This design was run with modified .lib files in place of the original ASAP7 PDK's. Gate delays, capacitances and power were changed (see the excerpt below), so these are not the results of the original ASAP7. The PDK's .lef, .gds and wire RC files are unchanged.

**config.mk**
```make
export PLATFORM = asap7
export DESIGN_NAME = mux_rr_arbiter
export DESIGN_NICKNAME = d
export VERILOG_FILES = /design/src/rtl/mux_rr_arbiter.sv
export SDC_FILE = /design/constraint.sdc
export NUM_CORES = 1
export LEC_CHECK = 0
export BUFFER_PORTS_ARGS = -buffer_cell BUFx3_ASAP7_75t_R
export CAP_MARGIN = 20
export CORE_ASPECT_RATIO = 1.5
export CORE_MARGIN = 1
export CORE_UTILIZATION = 30
export CORNER = WC
export CTS_CLUSTER_DIAMETER = 20
export CTS_CLUSTER_SIZE = 28
export DETAILED_ROUTE_END_ITERATION = 8
export SLEW_MARGIN = 20
export SYNTH_ARGS = -nofsm -noshare
export SYNTH_HDL_FRONTEND = slang
export SYNTH_SLANG_ARGS = --single-unit
export WC_NLDM_LIB_FILES = /design/modified/asap7sc7p5t_AO_RVT_SS_nldm_211120.lib /design/modified/asap7sc7p5t_INVBUF_RVT_SS_nldm_220122.lib /design/modified/asap7sc7p5t_OA_RVT_SS_nldm_211120.lib /design/modified/asap7sc7p5t_SIMPLE_RVT_SS_nldm_211120.lib /design/modified/asap7sc7p5t_SEQ_RVT_SS_nldm_220123.lib
```
**constraint.sdc**
```tcl
# times in ps, capacitances in fF
create_clock -name clock -period 363 [get_ports clock]
set_input_delay 72.6 -clock clock [delete_from_list [all_inputs] [get_ports clock]]
set_output_delay 72.6 -clock clock [all_outputs]
set_load 2 [all_outputs]
```
**src/rtl/mux_rr_arbiter.sv**
```systemverilog
// Round-robin arbiter that owns the select line of a shared 4:1 mux.
// A grant lasts at most HOLD_MAX cycles; re-arbitration happens without idle gaps.
module mux_rr_arbiter #(
    parameter int HOLD_W   = 3,
    parameter int HOLD_MAX = 4
) (
    input  logic       clock,
    input  logic       reset_b,
    input  logic [3:0] req,
    output logic [1:0] select,
    output logic [3:0] grant,
    output logic       busy,
    output logic       grant_change
);

    typedef enum logic {
        IDLE,
        GRANT
    } state_t;

    state_t              state_reg;
    logic [1:0]          last_reg;
    logic [HOLD_W-1:0]   hold_cnt_reg;
    logic [1:0]          select_reg;
    logic [3:0]          grant_reg;
    logic                busy_reg;
    logic                grant_change_reg;

    logic [1:0]          cand_idx [4];
    logic [3:0]          cand_req;
    logic [1:0]          win_next;
    logic                any_req;
    logic                keep_owner;

    // Candidate k is last+1+k, so the current owner is always examined last.
    generate
        for (genvar gi = 0; gi < 4; gi++) begin : g_scan
            assign cand_idx[gi] = last_reg + 2'(gi + 1);
            assign cand_req[gi] = req[cand_idx[gi]];
        end
    endgenerate

    always_comb begin
        win_next = last_reg;
        for (int k = 3; k >= 0; k--) begin
            if (cand_req[k]) begin
                win_next = cand_idx[k];
            end
        end
    end

    assign any_req    = |req;
    assign keep_owner = (state_reg == GRANT) && req[last_reg] &&
                        (hold_cnt_reg < HOLD_W'(HOLD_MAX));

    always_ff @(posedge clock) begin
        if (!reset_b) begin
            state_reg        <= IDLE;
            last_reg         <= 2'd3;
            hold_cnt_reg     <= '0;
            select_reg       <= 2'd0;
            grant_reg        <= 4'd0;
            busy_reg         <= 1'b0;
            grant_change_reg <= 1'b0;
        end else begin
            grant_change_reg <= 1'b0;
            if (keep_owner) begin
                hold_cnt_reg <= hold_cnt_reg + HOLD_W'(1);
            end else if (any_req) begin
                // Fresh grant, possibly to the same owner after its hold expired.
                state_reg        <= GRANT;
                last_reg         <= win_next;
                hold_cnt_reg     <= HOLD_W'(1);
                select_reg       <= win_next;
                grant_reg        <= 4'b0001 << win_next;
                busy_reg         <= 1'b1;
                grant_change_reg <= 1'b1;
            end else begin
                state_reg <= IDLE;
                grant_reg <= 4'd0;
                busy_reg  <= 1'b0;
            end
        end
    end

    assign select       = select_reg;
    assign grant        = grant_reg;
    assign busy         = busy_reg;
    assign grant_change = grant_change_reg;

endmodule
```
**asap7_excerpts/config.mk**
```make
# From asap7/config.mk (excerpt)
# A value set with ?= is a default, which the design's own settings replace.
export DONT_USE_CELLS          = *x1p*_ASAP7* *xp*_ASAP7*
export DONT_USE_CELLS          += SDF* ICG*
export IO_PLACER_H             ?= M4
export IO_PLACER_V             ?= M5
export PLACE_DENSITY ?= 0.60
export MIN_ROUTING_LAYER       ?= M2
export MIN_CLK_ROUTING_LAYER   ?= M4
export MAX_ROUTING_LAYER       ?= M7
```
**asap7_excerpts/tech.lef**
```lef
# From asap7/lef/asap7_tech_1x_201209.lef (excerpt)
LAYER M1
  TYPE ROUTING ;
  DIRECTION VERTICAL ;
  PITCH 0.036 ;
  WIDTH 0.018 ;
END M1
LAYER M2
  TYPE ROUTING ;
  DIRECTION HORIZONTAL ;
  WIDTH 0.018 ;
  PITCH 0.045 0.036 ;
END M2
LAYER M3
  TYPE ROUTING ;
  DIRECTION VERTICAL ;
  PITCH 0.036 ;
  WIDTH 0.018 ;
END M3
LAYER M4
  TYPE ROUTING ;
  DIRECTION HORIZONTAL ;
  PITCH 0.048 ;
  WIDTH 0.024 ;
END M4
LAYER M5
  TYPE ROUTING ;
  DIRECTION VERTICAL ;
  PITCH 0.048 ;
  WIDTH 0.024 ;
END M5
LAYER M6
  TYPE ROUTING ;
  DIRECTION HORIZONTAL ;
  PITCH 0.064 ;
  WIDTH 0.032 ;
END M6
LAYER M7
  TYPE ROUTING ;
  DIRECTION VERTICAL ;
  PITCH 0.064 ;
  WIDTH 0.032 ;
  TYPE ROUTING ;
  DIRECTION VERTICAL ;
END M7
# From asap7/lef/asap7sc7p5t_28_R_1x_220121a.lef (excerpt)
SITE asap7sc7p5t
  CLASS CORE ;
  SIZE 0.054 BY 0.270 ;
END asap7sc7p5t
```
**asap7_excerpts/setRC.tcl**
```tcl
# From asap7/setRC.tcl (excerpt)
# kohm/um and fF/um, for estimates until the routed wires are extracted.
set_layer_rc -layer M2 -resistance 4.62311E-02 -capacitance 1.84542E-01
set_layer_rc -layer M3 -resistance 3.63251E-02 -capacitance 1.53955E-01
set_layer_rc -layer M4 -resistance 2.03083E-02 -capacitance 1.89434E-01
set_layer_rc -layer M5 -resistance 1.93005E-02 -capacitance 1.71593E-01
set_layer_rc -layer M6 -resistance 1.18619E-02 -capacitance 1.76146E-01
set_layer_rc -layer M7 -resistance 1.25311E-02 -capacitance 1.47030E-01
set_wire_rc -signal -resistance 3.23151E-02 -capacitance 1.73323E-01
set_wire_rc -clock -resistance 5.13971E-02 -capacitance 1.44549E-01
```
**asap7_excerpts/modified/cells.lib**
```liberty
/* Modified .lib (not the original ASAP7 values) */
/* An excerpt, not the whole library; the values are the modified ones that the flow read. Cells:
   for some kinds of gate, the type with the most instances after synthesis of the first run. Some
   cells of the worst setup path after synthesis of the first run are included. Some of that path's
   arcs have their delay table, with only the index points near the path's slews and loads. Where
   several tables fit an arc's edges, the slowest sets its delay; tables that set no delay on this
   path are left out. The other tables are samples, cut to their first index points. All files have
   the units and conditions of the first. Everything else is left out. */
/* /design/modified/asap7sc7p5t_AO_RVT_SS_nldm_211120.lib (modified) */
library (asap7sc7p5t_AO_RVT_SS_nldm_211120) {
  delay_model : table_lookup;
  capacitive_load_unit (1,ff);
  leakage_power_unit : "1pW";
  time_unit : "1ps";
  voltage_unit : "1V";
  nom_voltage : 0.63;
  lu_table_template (delay_template_7x7_x1) {
    variable_1 : input_net_transition;
    variable_2 : total_output_net_capacitance;
  }
  cell (AO32x1_ASAP7_75t_R) {
    area : 0.11664;
    leakage_power () {
      value : 1121.86;
    }
    pin (Y) {
      direction : output;
      function : "(A1 * A2 * A3) + (B1 * B2)";
      timing () {
        related_pin : "A3";
        timing_sense : positive_unate;
        timing_type : combinational;
        when : "(A1 * A2 * B1 * !B2)";
        cell_rise (delay_template_7x7_x1) {
          index_1 ("10, 20");
          index_2 ("0.72, 1.44, 2.88");
          values ( \
            "17.986, 21.0592, 26.4041", \
            "19.0989, 22.1692, 27.5126" \
          );
        }
      }
    }
    pin (A1) {
      direction : input;
      capacitance : 0.406271;
      rise_capacitance : 0.403772;
      fall_capacitance : 0.406271;
    }
    pin (A2) {
      direction : input;
      capacitance : 0.333083;
      rise_capacitance : 0.333083;
      fall_capacitance : 0.33075;
    }
    pin (A3) {
      direction : input;
      capacitance : 0.375104;
      rise_capacitance : 0.375104;
      fall_capacitance : 0.371781;
    }
    pin (B1) {
      direction : input;
      capacitance : 0.361391;
      rise_capacitance : 0.361391;
      fall_capacitance : 0.361187;
    }
    pin (B2) {
      direction : input;
      capacitance : 0.324592;
      rise_capacitance : 0.324592;
      fall_capacitance : 0.320946;
    }
  }
}
/* /design/modified/asap7sc7p5t_INVBUF_RVT_SS_nldm_220122.lib (modified) */
library (asap7sc7p5t_INVBUF_RVT_SS_nldm_211120) {
  lu_table_template (delay_template_7x7_x1) {
    variable_1 : input_net_transition;
    variable_2 : total_output_net_capacitance;
  }
  power_lut_template (power_template_7x7_x1) {
    variable_1 : input_transition_time;
    variable_2 : total_output_net_capacitance;
  }
  cell (BUFx2_ASAP7_75t_R) {
    area : 0.0729;
    leakage_power () {
      value : 1621.87;
    }
    pin (Y) {
      direction : output;
      function : "A";
    }
    pin (A) {
      direction : input;
      capacitance : 0.59767;
      rise_capacitance : 0.59767;
      fall_capacitance : 0.597522;
    }
  }
  cell (BUFx6f_ASAP7_75t_R) {
    area : 0.1458;
    pin (Y) {
      direction : output;
      function : "A";
      timing () {
        related_pin : "A";
        timing_sense : positive_unate;
        timing_type : combinational;
        cell_rise (delay_template_7x7_x1) {
          index_1 ("10, 20");
          index_2 ("2.88, 5.76, 11.52");
          values ( \
            "17.4996, 20.5044, 25.7026", \
            "20.3504, 23.2803, 28.4779" \
          );
        }
      }
    }
    pin (A) {
      direction : input;
      capacitance : 1.3207;
      rise_capacitance : 1.3207;
      fall_capacitance : 1.31926;
    }
  }
  cell (INVx1_ASAP7_75t_R) {
    area : 0.04374;
    leakage_power () {
      value : 275.792;
    }
    pin (Y) {
      direction : output;
      function : "!A";
      timing () {
        related_pin : "A";
        timing_sense : negative_unate;
        timing_type : combinational;
        cell_rise (delay_template_7x7_x1) {
          index_1 ("5, 10");
          index_2 ("0.72, 1.44");
          values ( \
            "5.16674, 7.60412", \
            "6.08686, 8.54105" \
          );
        }
      }
      internal_power () {
        related_pin : "A";
        rise_power (power_template_7x7_x1) {
          index_1 ("5, 10, 20");
          index_2 ("0.72, 1.44, 2.88");
          values ( \
            "0.0767027, 0.0778868, 0.0787286", \
            "0.0745101, 0.0761978, 0.0771901", \
            "0.0719977, 0.0731646, 0.074408" \
          );
        }
      }
    }
    pin (A) {
      direction : input;
      capacitance : 0.700307;
      rise_capacitance : 0.700307;
      fall_capacitance : 0.699516;
    }
  }
}
/* /design/modified/asap7sc7p5t_OA_RVT_SS_nldm_211120.lib (modified) */
library (asap7sc7p5t_OA_RVT_SS_nldm_211120) {
  lu_table_template (delay_template_7x7_x1) {
    variable_1 : input_net_transition;
    variable_2 : total_output_net_capacitance;
  }
  cell (OA211x2_ASAP7_75t_R) {
    area : 0.11664;
    pin (Y) {
      direction : output;
      function : "(A1 * B * C) + (A2 * B * C)";
      timing () {
        related_pin : "B";
        timing_sense : positive_unate;
        timing_type : combinational;
        when : "(A1 * !A2 * C)";
        cell_rise (delay_template_7x7_x1) {
          index_1 ("20, 40");
          index_2 ("1.44, 2.88, 5.76");
          values ( \
            "28.744, 33.1096, 40.4323", \
            "32.2169, 36.569, 43.8853" \
          );
        }
      }
    }
    pin (A1) {
      direction : input;
      capacitance : 0.38464;
      rise_capacitance : 0.382546;
      fall_capacitance : 0.38464;
    }
    pin (A2) {
      direction : input;
      capacitance : 0.409193;
      rise_capacitance : 0.409193;
      fall_capacitance : 0.40881;
    }
    pin (B) {
      direction : input;
      capacitance : 0.310201;
      rise_capacitance : 0.310201;
      fall_capacitance : 0.305945;
    }
    pin (C) {
      direction : input;
      capacitance : 0.318883;
      rise_capacitance : 0.318883;
      fall_capacitance : 0.313029;
    }
  }
  cell (OA21x2_ASAP7_75t_R) {
    area : 0.10206;
    leakage_power () {
      value : 1522.36;
    }
    pin (Y) {
      direction : output;
      function : "(A1 * B) + (A2 * B)";
    }
    pin (A1) {
      direction : input;
      capacitance : 0.436054;
      rise_capacitance : 0.432081;
      fall_capacitance : 0.436054;
    }
    pin (A2) {
      direction : input;
      capacitance : 0.461485;
      rise_capacitance : 0.461485;
      fall_capacitance : 0.460823;
    }
    pin (B) {
      direction : input;
      capacitance : 0.451867;
      rise_capacitance : 0.451867;
      fall_capacitance : 0.446715;
    }
  }
}
/* /design/modified/asap7sc7p5t_SIMPLE_RVT_SS_nldm_211120.lib (modified) */
library (asap7sc7p5t_SIMPLE_RVT_SS_nldm_211120) {
  lu_table_template (delay_template_7x7_x1) {
    variable_1 : input_net_transition;
    variable_2 : total_output_net_capacitance;
  }
  power_lut_template (power_template_7x7_x1) {
    variable_1 : input_transition_time;
    variable_2 : total_output_net_capacitance;
  }
  cell (AND2x2_ASAP7_75t_R) {
    area : 0.08748;
    leakage_power () {
      value : 903.384;
    }
    pin (Y) {
      direction : output;
      function : "(A * B)";
      internal_power () {
        related_pin : "B";
        rise_power (power_template_7x7_x1) {
          index_1 ("5, 10");
          index_2 ("1.44, 2.88");
          values ( \
            "0.0735894, 0.0767959", \
            "0.0726895, 0.0756835" \
          );
        }
      }
    }
    pin (A) {
      direction : input;
      capacitance : 0.371422;
      rise_capacitance : 0.371422;
      fall_capacitance : 0.362838;
    }
    pin (B) {
      direction : input;
      capacitance : 0.407022;
      rise_capacitance : 0.406607;
      fall_capacitance : 0.407022;
    }
  }
  cell (AND3x1_ASAP7_75t_R) {
    area : 0.08748;
    pin (Y) {
      direction : output;
      function : "(A * B * C)";
      timing () {
        related_pin : "A";
        timing_sense : positive_unate;
        timing_type : combinational;
        cell_rise (delay_template_7x7_x1) {
          index_1 ("10, 20, 40");
          index_2 ("0.72, 1.44");
          values ( \
            "24.5168, 28.7892", \
            "26.5609, 30.8459", \
            "30.8389, 35.1104" \
          );
        }
      }
    }
    pin (A) {
      direction : input;
      capacitance : 0.455394;
      rise_capacitance : 0.454048;
      fall_capacitance : 0.455394;
    }
    pin (B) {
      direction : input;
      capacitance : 0.42424;
      rise_capacitance : 0.42424;
      fall_capacitance : 0.416647;
    }
    pin (C) {
      direction : input;
      capacitance : 0.423585;
      rise_capacitance : 0.423585;
      fall_capacitance : 0.414524;
    }
  }
  cell (NAND2x1_ASAP7_75t_R) {
    area : 0.08748;
    leakage_power () {
      value : 795.522;
    }
    pin (Y) {
      direction : output;
      function : "(!A) + (!B)";
      timing () {
        related_pin : "A";
        timing_sense : negative_unate;
        timing_type : combinational;
        cell_rise (delay_template_7x7_x1) {
          index_1 ("20, 40, 80, 160");
          index_2 ("0.72, 1.44, 2.88");
          values ( \
            "18.29, 22.6087, 31.0787", \
            "24.3426, 29.2886, 37.9057", \
            "32.8673, 39.6179, 50.691", \
            "44.6495, 53.9113, 68.9681" \
          );
        }
      }
    }
    pin (A) {
      direction : input;
      capacitance : 0.82316;
      rise_capacitance : 0.82316;
      fall_capacitance : 0.794254;
    }
    pin (B) {
      direction : input;
      capacitance : 0.822755;
      rise_capacitance : 0.822673;
      fall_capacitance : 0.822755;
    }
  }
  cell (NOR3x1_ASAP7_75t_R) {
    area : 0.16038;
    leakage_power () {
      value : 1009.15;
    }
    pin (Y) {
      direction : output;
      function : "(!A * !B * !C)";
      timing () {
        related_pin : "A";
        timing_sense : negative_unate;
        timing_type : combinational;
        cell_rise (delay_template_7x7_x1) {
          index_1 ("5, 10");
          index_2 ("0.72, 1.44");
          values ( \
            "7.22608, 9.73003", \
            "7.78024, 10.3113" \
          );
        }
      }
    }
    pin (A) {
      direction : input;
      capacitance : 1.15008;
      rise_capacitance : 1.15008;
      fall_capacitance : 1.14571;
    }
    pin (B) {
      direction : input;
      capacitance : 1.11484;
      rise_capacitance : 1.08141;
      fall_capacitance : 1.11484;
    }
    pin (C) {
      direction : input;
      capacitance : 1.07288;
      rise_capacitance : 1.0329;
      fall_capacitance : 1.07288;
    }
  }
  cell (OR3x1_ASAP7_75t_R) {
    area : 0.08748;
    leakage_power () {
      value : 612.887;
    }
    pin (Y) {
      direction : output;
      function : "(A) + (B) + (C)";
      timing () {
        related_pin : "B";
        timing_sense : positive_unate;
        timing_type : combinational;
        cell_rise (delay_template_7x7_x1) {
          index_1 ("10, 20");
          index_2 ("2.88, 5.76");
          values ( \
            "23.8008, 36.0264", \
            "26.1, 38.3404" \
          );
        }
      }
    }
    pin (A) {
      direction : input;
      capacitance : 0.472294;
      rise_capacitance : 0.472294;
      fall_capacitance : 0.471658;
    }
    pin (B) {
      direction : input;
      capacitance : 0.439377;
      rise_capacitance : 0.433706;
      fall_capacitance : 0.439377;
    }
    pin (C) {
      direction : input;
      capacitance : 0.439825;
      rise_capacitance : 0.432141;
      fall_capacitance : 0.439825;
    }
  }
}
/* /design/modified/asap7sc7p5t_SEQ_RVT_SS_nldm_220123.lib (modified) */
library (asap7sc7p5t_SEQ_RVT_SS_nldm_220123) {
  lu_table_template (delay_template_7x7) {
    variable_1 : input_net_transition;
    variable_2 : total_output_net_capacitance;
  }
  power_lut_template (passive_power_template_7x1) {
    variable_1 : input_transition_time;
  }
  cell (DFFHQNx1_ASAP7_75t_R) {
    area : 0.2916;
    leakage_power () {
      value : 2707.49;
    }
    pin (QN) {
      direction : output;
      function : "IQN";
      timing () {
        related_pin : "CLK";
        timing_sense : non_unate;
        timing_type : rising_edge;
        cell_fall (delay_template_7x7) {
          index_1 ("5, 10");
          index_2 ("1.44, 2.88, 5.76");
          values ( \
            "64.1187, 74.9734, 90.7763", \
            "65.6199, 76.4854, 92.2927" \
          );
        }
      }
    }
    pin (CLK) {
      direction : input;
      capacitance : 0.437705;
      rise_capacitance : 0.437636;
      fall_capacitance : 0.437705;
      internal_power () {
        when : "(!D * !QN)";
        fall_power (passive_power_template_7x1) {
          index_1 ("5, 10, 20");
          values ( \
            "0.257242, 0.256043, 0.253708" \
          );
        }
      }
    }
    pin (D) {
      direction : input;
      capacitance : 0.514231;
      rise_capacitance : 0.514231;
      fall_capacitance : 0.508284;
    }
    ff (IQN,IQNN) {
      clocked_on : "CLK";
      next_state : "!D";
    }
  }
}
```
(results with the modified .lib)
Word-level counts from Yosys, hierarchy flattened:

Cells that the tools add are included.

* memories kept: 0
* logic and storage cells: 39
* input port bits: 6
* output and inout port bits: 8
* register bits: 13
* latch bits: 0
* RAM bits: 0
* memory bits (read-only): 0

* $add $sub $neg: 4
* multipliers: 0
* bitwise operators: 2
* muxes and demuxes: 15
* equal/unequal tests: 0
* div/mod/pow operators: 0
* $lt $le $gt $ge: 5
* shifts and indexed selects: 1
* reduce and logical (&&, ||, !) cells: 6

Operators with widths (count)
* less-than comparator 2 x 3 -> 1 bit (second input constant): 4
* binary-select mux 1 bit (select 2 bit): 4
* two-way mux 2 bit: 3
* two-way mux 3 bit: 2
* two-way mux 1 bit: 5
* adder 2 bit (second input constant): 2
* two-way mux 4 bit: 1
* OR reduction 4 bit: 1
* << shifter 1 x 2 -> 4 bit (first input constant): 1
* adder 3 x 1 -> 3 bit (second input constant): 1
* less-than comparator 3 bit (second input constant): 1
* adder 2 x 1 -> 2 bit (second input constant): 1
* logical AND 1 bit: 2
* NOT 1 bit: 2
* AND reduction 2 bit: 1
* nonzero test 2 bit: 1
* OR reduction 2 bit: 1

Longest topological paths before layout:

Gate-level depths: netlist of the first run.

* depth in word-level cells: 8
* gate-level depth with buffers: 6

Least setup slack after synthesis of the first run:

Ideal clock, no wire load.

* path type: reg2reg
* from: register last_reg[0]
* to: register grant_reg[0] (netlist: grant[0])
* data required time: 341.1 ps
* path buffers: 1
* cell stages (with the launch flop): 7
* arrival: 234.5 ps
* setup time: 21.9 ps
* clock period less this slack: 256.3 ps
* setup slack: 106.7 ps
* path through: DFFHQNx1 NAND2x1 OA211x2 OR3x1 AND3x1 AO32x1 BUFx6f

* word-level cells in the longest chain between the ends: 8

RTL lines
* start, declared: RTL line 22 `logic [1:0] last_reg;`
* start signal, assigned: RTL line 72 `last_reg <= win_next;`
* adder 2 bit: RTL line 38 `assign cand_idx[gi] = last_reg + 2'(gi + 1);`
* binary-select mux 1 bit (select 2 bit): RTL line 39 `assign cand_req[gi] = req[cand_idx[gi]];`
* two-way mux 1 bit (not written as such): RTL line 39
* two-way mux 2 bit (3 in series): RTL line 46 `if (cand_req[k]) begin`
* << shifter 1 x 2 -> 4 bit: RTL line 75 `grant_reg <= 4'b0001 << win_next;`
* two-way mux 4 bit: RTL line 69 `end else if (any_req) begin`
* end signal, assigned: RTL line 75
* end, declared: RTL line 25 `logic [3:0] grant_reg;`

Parallel ways exist; a longest one is shown, timed or not. The select of a mux whose other input is x is not followed.
A chain may end at the register's enable or synchronous reset.

Worst setup path after layout of the first run:

* from: register last_reg[0]
* to: register hold_cnt_reg[1]

* word-level cells in the longest chain between the ends: 5

RTL lines
* binary-select mux 1 bit (select 2 bit) (*): RTL line 53 `assign keep_owner = (state_reg == GRANT) && req[last_reg] &&`
* two-way mux 1 bit (not written as such) (*): RTL line 53
* logical AND 1 bit (*) (2 in series): RTL line 53
* two-way mux 3 bit or nonzero test 2 bit (tied branches)
* end signal, assigned: RTL line 68 `hold_cnt_reg <= hold_cnt_reg + HOLD_W'(1);`
* end, declared: RTL line 23 `logic [HOLD_W-1:0] hold_cnt_reg;`

Every way passes the cells marked *; elsewhere a longest branch is shown, timed or not. The select of a mux whose other input is x is not followed.

The excerpt's cells in the synthesized netlist of the first run:

Instances and area
* INVx1: count 17, total area 0.744 um^2
* DFFHQNx1: count 13, total area 3.791 um^2
* AND2x2: count 8, total area 0.700 um^2
* OA21x2: count 6, total area 0.612 um^2
* NAND2x1: count 6, total area 0.525 um^2
* AO32x1: count 5, total area 0.583 um^2
* OR3x1: count 4, total area 0.350 um^2
* BUFx2: count 4, total area 0.292 um^2
* AND3x1: count 3, total area 0.262 um^2
* OA211x2: count 2, total area 0.233 um^2
* NOR3x1: count 1, total area 0.160 um^2
* BUFx6f: count 1, total area 0.146 um^2
* types not in the excerpt (11): count 15, total area 1.662 um^2
* total: count 85, total area 10.060 um^2

Slew, load and delay along the worst setup path after synthesis of the first run:

Ideal clock, no wire load.

* path type: reg2reg
* clock arrival at the launching flip-flop: 0.0 ps

Arcs
* DFFHQNx1: timing arc CLK to QN, edges rise to fall, slew at the input 0.0 ps, fanout 9, output load 4.80 fF, cell delay 84.0 ps, output arrival 84.0 ps
* NAND2x1: timing arc A to Y, edges fall to rise, slew at the input 60.4 ps, fanout 1, output load 0.31 fF, cell delay 25.4 ps, output arrival 109.4 ps
* OA211x2: timing arc B to Y, edges rise to rise, slew at the input 25.0 ps, fanout 2, output load 1.52 fF, cell delay 29.8 ps, output arrival 139.2 ps
* OR3x1: timing arc B to Y, edges rise to rise, slew at the input 16.3 ps, fanout 7, output load 3.46 fF, cell delay 27.7 ps, output arrival 166.9 ps
* AND3x1: timing arc A to Y, edges rise to rise, slew at the input 35.6 ps, fanout 2, output load 0.71 fF, cell delay 29.8 ps, output arrival 196.8 ps
* AO32x1: timing arc A3 to Y, edges rise to rise, slew at the input 14.9 ps, fanout 1, output load 1.32 fF, cell delay 21.1 ps, output arrival 217.9 ps
* BUFx6f: timing arc A to Y, edges rise to rise, slew at the input 15.4 ps, fanout 1, output load 0.51 fF, cell delay 16.6 ps, output arrival 234.5 ps

* arrival: 234.5 ps
* data required time: 341.1 ps
* setup slack: 106.7 ps

(results with the modified .lib)
==> flow_summary_export.csv, run 1 <==
group,metric,value,unit
clock_tree,cts_made_buffers,3,
layout,fin_nets,103,
yosys,synth.lib_cells_used.distinct,23,
grt,pin_count_of_the_biggest_net_entering_global_routing,18,
timing,finalHoldViolCount,0,
drt,detailroute.via_count,727,
critical_path,rr_startpoint,"last_reg[0]",
clock_tree,h-tree-depth,1,
place,gpl_wtd_cong,0.491,
die,die_h,9.09,um
critical_path,critical-path-slowest-cell,"DFFHQNx1",
layout,leading_cell_type_in_the_layout_fill_and_taps_excluded,"INVx1",
power,netSwitchingPower,0.0271,mW
die,die_area,61.2,um^2
power,power.share.clock,0.270,
grt,grt_pass1_wl,298,um
power,power.combinational.fraction,0.348,
yosys,yosysSeqAreaShare,0.377,
yosys,syn-instance-count,85,
power,total_leakage_power,94.3,nW
power,sequentialPowerShare,0.382,
power,p_int,0.0397,mW
hold_path,holdCritStartpoint,"reset_b",
critical_path,worst_reg2reg_path_endpoint,"hold_cnt_reg[1]",
clock_tree,cts.repair.resized,0,
die,initial_core_util,0.317,
timing,period_minus_slack,261,ps
die,core_area,31.7,um^2
critical_path,worst-endpoint-required,396,ps
yosys,synth_area_leaders,"DFFHQNx1 38%, INVx1 7.4%, AND2x2 7.0%",
power,net_switching_fraction_of_the_power,0.405,
yosys,synth-async-reset-ratio,0,
drt,drt_pass1_iterations,2,
clock_tree,path_clk_slew,28,ps
layout,most_frequent_cells_in_the_layout,"17 x INVx1, 13 x DFFHQNx1, 13 x BUFx3, 8 x AND2x2",
drt,detail_route.wl_per_cell,1.17,um
clock_tree,clockRootBuffer,"BUFx2",
timing,timing.final.crit_share,0.719,
grt,grt_pass1_vias,738,
critical_path,regToRegSetupSlack,102,ps
place,port-buffer-count,13,
critical_path,worst-endpoint-arrival,294,ps
yosys,synth_largest_area_cell,"DFFHQNx1",
timing,setup-violations-final,0,
timing,skew,2.97,ps
grt,groute.usage.overall,0.0398,
timing,tightest_slew,80.8,ps
clock_tree,worstSkewPairLatency,48,ps
die,die_width,6.73,um
yosys,syn-cell-area,10.1,um^2
hold_path,worstHoldPathCells,2,
layout,antenna_cells,0,
timing,rsz0062_at_grt,"false",
timing,fin_tns_setup,0,ps
layout,final_cell_count_no_fill,146,
status,result_of_the_run,"finished, final reports clean",
drt,via_per_inst,4.98,
layout,final_layout_size_suffix_gt1_frac,0.344,
clock_tree,tritoncts_num_sinks,13,
yosys,ys_seq_elements,13,
yosys,synth.avg_cell_area,0.118,um^2
yosys,yosysTopAreaCellShare,0.377,
layout,max_reg_flops,4,
grt,remaining_global_route_overflow,0,
drt,drc,0,
critical_path,startpoint_type,"flip-flop",
timing,clock.fmax,3.83,GHz
critical_path,critical_path.max_fanout,10,
timing,max_slew_margin,0.748,
critical_path,crit_path_max_incr_delay,97,ps
timing,final-max-slew-violation-count,0,
clock_tree,cts_tree,"built",
power,power.density,5390,nW/um^2
place,dp_hpwl,130,um
die,io_pins,14,
layout,synthToLayoutAreaGrowth,23.5,%
critical_path,critical_path.cell_chain,"NAND2x1 > OA211x2 > NOR3x1 > AND5x1 > OR3x1",
power,worst_ir_drop_vdd,1990,uV
drt,ant_nets,0,
drt,finalWirelength,171,um
critical_path,worstSetupPathType,"flip-flop to flip-flop",
yosys,synth_nets,91,
yosys,ys.warnings.count,1,
yosys,synth-main-ff-cell,"DFFHQNx1",
clock_tree,cts_max_path_bufs,2,
place,dp.cells,142,
critical_path,worstSetupEndpointType,"flip-flop",
run,cap_viol_max_count,0,
hold_path,end_point_of_the_most_critical_hold_path,"last_reg[0]",
clock_tree,cts.repair_timing.setup_buffer_count,0,
hold_path,hold_path_class,"input port to flip-flop",
clock_tree,cts_hold_buffers,0,
drt,dr.first_iter.drc_count,5,
die,floorplan.rows,25,
critical_path,timing.reg2reg.worst_path_depth,5,
synth_stat cells (2+ instances only):
master and instances:
INVx1 17, DFFHQNx1 13, AND2x2 8, NAND2x1 6, OA21x2 6, AO32x1 5, BUFx2 4, OR3x1 4
AND3x1 3, AO21x1 3, AND4x1 2, OA211x2 2, OAI21x1 2
stage by stage:
| stage | worst slack (ps) | hold WS [ps] | utilization | power [mW] | area [um^2] |
|---|---|---|---|---|---|
| final | 102 | 42.1 | 0.392 | 0.0669 | 12.4 |
| after global routing | 91.6 | 40.3 | 0.392 | 0.0706 | 12.4 |
| after CTS | 102 | 40.9 | 0.392 | 0.0675 | 12.4 |
| after detailed placement | 104 | 61.7 | 0.383 | 0.0497 | 12.1 |
| after global placement | 107 | 63.7 | 0.383 | 0.0497 | 12.1 |
| after floorplan | 107 | 58.7 | - | 0.0443 | 10.1 |
how the worst max path moves through the flow:
stage	startpoint	endpoint	slack (ps)
2_1_floorplan	last_reg[0]	grant[0]	107
3_3_place_gp	last_reg[0]	hold_cnt_reg[1]	107
3_5_place_dp	last_reg[0]	hold_cnt_reg[1]	104
4_1_cts	last_reg[0]	hold_cnt_reg[1]	102
5_1_grt	last_reg[0]	hold_cnt_reg[1]	92
6_report	last_reg[0]	hold_cnt_reg[1]	102
worst max-delay path: cells and delay by family, from the launching register on:
| family | cells | cell delay, ps |
|---|---|---|
| compound gates | 1 | 39 |
| flops | 1 | 97 |
| simple gates | 4 | 110 |
metal layers:
layer,routed length (um),up-vias,track usage
M1,-,308,-
M2,62,377,0.0776
M3,82,32,0.0744
M4,18,10,0.0215
M5,7,0,0.0221
M6,0,0,0
M7,0,-,0
power groups by stage:
stage / Combinational, mW / Clock, mW / Sequential (mW)
floorplan: 0.0184 / 0 / 0.0259
global placement: 0.0235 / 0 / 0.0262
detailed placement: 0.0234 / 0 / 0.0263
CTS: 0.0236 / 0.0183 / 0.0256
global route: 0.0250 / 0.0197 / 0.0259
finish: 0.0233 / 0.0180 / 0.0256
cell type report:
class,count,area [um^2]
multi-input cells,49,5.00
repair buffers,13,1.14
flip-flops and latches,13,3.79
fillers,191,19.3
well taps,50,1.46
clock buffers,4,0.292
inverters,17,0.744
cells by family (layout without fill, tap and decap cells):
kind of cell | count (synthesis) | in the layout | synth area share
AOI/OAI and AO/OA | 22 | 22 | 0.248
and+or+nand+nor | 27 | 27 | 0.249
buffers and inverters | 23 | 34 | 0.126
DFF | 13 | 13 | 0.377
Power figures use the tool's default switching activity.
==> run 2: changes to the inputs <==
==> constraint.sdc (replaced) <==
# times in ps, capacitances in fF
create_clock -name clock -period 220 [get_ports clock]
set_input_delay 44 -clock clock [delete_from_list [all_inputs] [get_ports clock]]
set_output_delay 44 -clock clock [all_outputs]
set_load 2 [all_outputs]
(results with the modified .lib)
==> run 2 against run 1 <==
Compared with the run above: critical endpoint unchanged; clock power up 64%; the run now ends with negative setup slack unresolved; final area up 5.4%; worst setup slack worse by 130 ps; clock-buffer cell count unchanged; core utilization up 2.1 points; largest power group is now combinational cells; largest cell class unchanged.
==> flow_summary_export.csv, run 2 (synthesis results as in run 1) <==
group,metric,value,unit
drt,via_per_inst,4.94,
layout,fillers,175,
critical_path,worstSetupPathType,"flip-flop to flip-flop",
place,dp_hpwl,143,um
grt,groute.layer.m3.usage,0.0744,
power,power.density,8750,nW/um^2
critical_path,critical_path.max_fanout,7,
drt,route.m3.wl,85,um
drt,routed_length_on_m2,63,um
timing,max_slew_margin,0.776,
drt,ant_nets,0,
critical_path,rr_startpoint,"last_reg[0]",
timing,rsz0062_at_grt,"true",
critical_path,worst-endpoint-required,253,ps
timing,finalHoldViolCount,0,
drt,detail_route.wl_per_cell,1.11,um
status,result_of_the_run,"finished, violations left",
timing,fin_ws,-23.1,ps
layout,most_frequent_cells_in_the_layout,"17 x INVx1, 14 x BUFx3, 13 x DFFHQNx1, 11 x BUFx2, 7 x AND2x2",
place,gpl_wtd_cong,0.484,
die,die_area,61.2,um^2
clock_tree,h-tree-depth,1,
timing,fin_tns_setup,-155,ps
drt,detailroute.via_count,761,
grt,pin_count_of_the_biggest_net_entering_global_routing,18,
hold_path,hold_path_class,"input port to flip-flop",
critical_path,worstSetupEndpointType,"flip-flop",
drt,drc,0,
timing,skew,3.19,ps
grt,groute.usage.overall,0.0386,
layout,final_layout_size_suffix_gt1_frac,0.404,
clock_tree,cts_tree,"built",
clock_tree,worstSkewPairLatency,47,ps
die,io_pins,14,
power,p_int,0.0686,mW
critical_path,worst_setup_path_startpoint,"last_reg[0]",
layout,post-route-util,0.413,
die,initial_core_util,0.317,
grt,grt_pass1_vias,719,
clock_tree,path_clk_slew,28,ps
timing,timing.final.crit_share,1.10,
grt,grt_pass1_wl,292,um
power,netSwitchingPower,0.0458,mW
timing,clock.fmax,4.11,GHz
drt,drt_pass1_iterations,2,
power,power.share.clock,0.258,
drt,m4_length,15,um
power,net_switching_fraction_of_the_power,0.400,
critical_path,worst-endpoint-arrival,276,ps
power,power.combinational.fraction,0.380,
clock_tree,cts_made_buffers,3,
status,failed_checks,"negative setup slack",
clock_tree,clockRootBuffer,"BUFx2",
power,total_leakage_power,104,nW
timing,period_minus_slack,243,ps
hold_path,holdCritStartpoint,"reset_b",
layout,synthToLayoutAreaGrowth,30.1,%
timing,setup-violations-final,11,
die,die_width,6.73,um
drt,dr.first_iter.drc_count,19,
timing,final-max-slew-violation-count,0,
die,die_h,9.09,um
power,sequentialPowerShare,0.362,
critical_path,startpoint_type,"flip-flop",
clock_tree,cts_max_path_bufs,2,
grt,grt_util_m2,0.0782,
run,cap_viol_max_count,0,
drt,finalWirelength,171,um
layout,leading_cell_type_in_the_layout_fill_and_taps_excluded,"INVx1",
die,core_area,31.7,um^2
clock_tree,tritoncts_num_sinks,13,
die,floorplan.rows,25,
layout,max_reg_flops,4,
timing,tightest_slew,71.7,ps
grt,top_usage_layer,"M2",
layout,fin_nets,111,
grt,remaining_global_route_overflow,0,
layout,antenna_cells,0,
grt,global_route.usage.m4,0.0194,
power,worst_ir_drop_vdd,2850,uV
critical_path,regToRegSetupSlack,-23,ps
place,port-buffer-count,13,
timing,finalHoldWorstSlack,13.5,ps
## run 2: changes by cell type in the layout (fill, tap and decap cells not counted)
cell	delta
BUFx3	+1
AND2x4	+1
BUFx2	+7
OR3x1	-1
OR3x2	+1
AND2x2	-1
## run 2: repair_timing
action / in CTS / in global routing
hold buffers: 0 / 0
pin swaps: 6 / 3
setup endpoints to repair: 11 / 12
gates resized for setup: 0 / 3
hold endpoints to repair: 0 / 0
setup buffers: 0 / 1
## run 2: final timing paths
kind,endpoint,cells after the start
worst min register to register,select[0],1
worst max-delay path,hold_cnt_reg[1],5
worst max register to register,hold_cnt_reg[1],5
worst min-delay path,last_reg[0],2
## run 2: metrics by stage
| stage | setup WS (ps) | power [mW] | instances | area [um^2] |
|---|---|---|---|---|
| 2_1_floorplan | -31.6 | 0.0730 | 85 | 10.1 |
| 3_3_place_gp | -25.0 | 0.0850 | 149 | 12.6 |
| 3_5_place_dp | -29.4 | 0.0853 | 149 | 12.6 |
| 4_1_cts | -22.9 | 0.114 | 153 | 12.9 |
| 5_1_grt | -33.0 | 0.120 | 154 | 13.1 |
| 6_report | -23.1 | 0.115 | 154 | 13.1 |
## run 2: per-layer routing
layer,part of all wire,up-vias
M1,-,324
M2,0.37,394
M4,0.088,10
M3,0.50,33
M7,0,-
M5,0.029,0
M6,0,0
## run 2: cell type report
type                       count  area (um^2)  share of cell area
clock buffer                   4        0.292              0.0223
tap                           50         1.46               0.111
inverter                      17        0.744              0.0568
sequential                    13         3.79               0.290
timing repair buffer          21         1.74               0.133
multi-input combinational     49         5.07               0.388
## run 2: power groups by stage
stage / registers [mW] / clock network [mW] / logic (mW)
2_1_floorplan: 0.0427 / 0 / 0.0303
3_3_place_gp: 0.0425 / 0 / 0.0425
3_5_place_dp: 0.0426 / 0 / 0.0427
4_1_cts: 0.0416 / 0.0298 / 0.0429
5_1_grt: 0.0420 / 0.0316 / 0.0466
6_report: 0.0415 / 0.0295 / 0.0435
## run 2: critical path: stages, from the launching register on
cell	delay, ps
DFFHQNx1	92
NAND2x1	16
OA211x2	39
NOR3x1	19
AND5x1	45
OR3x1	16
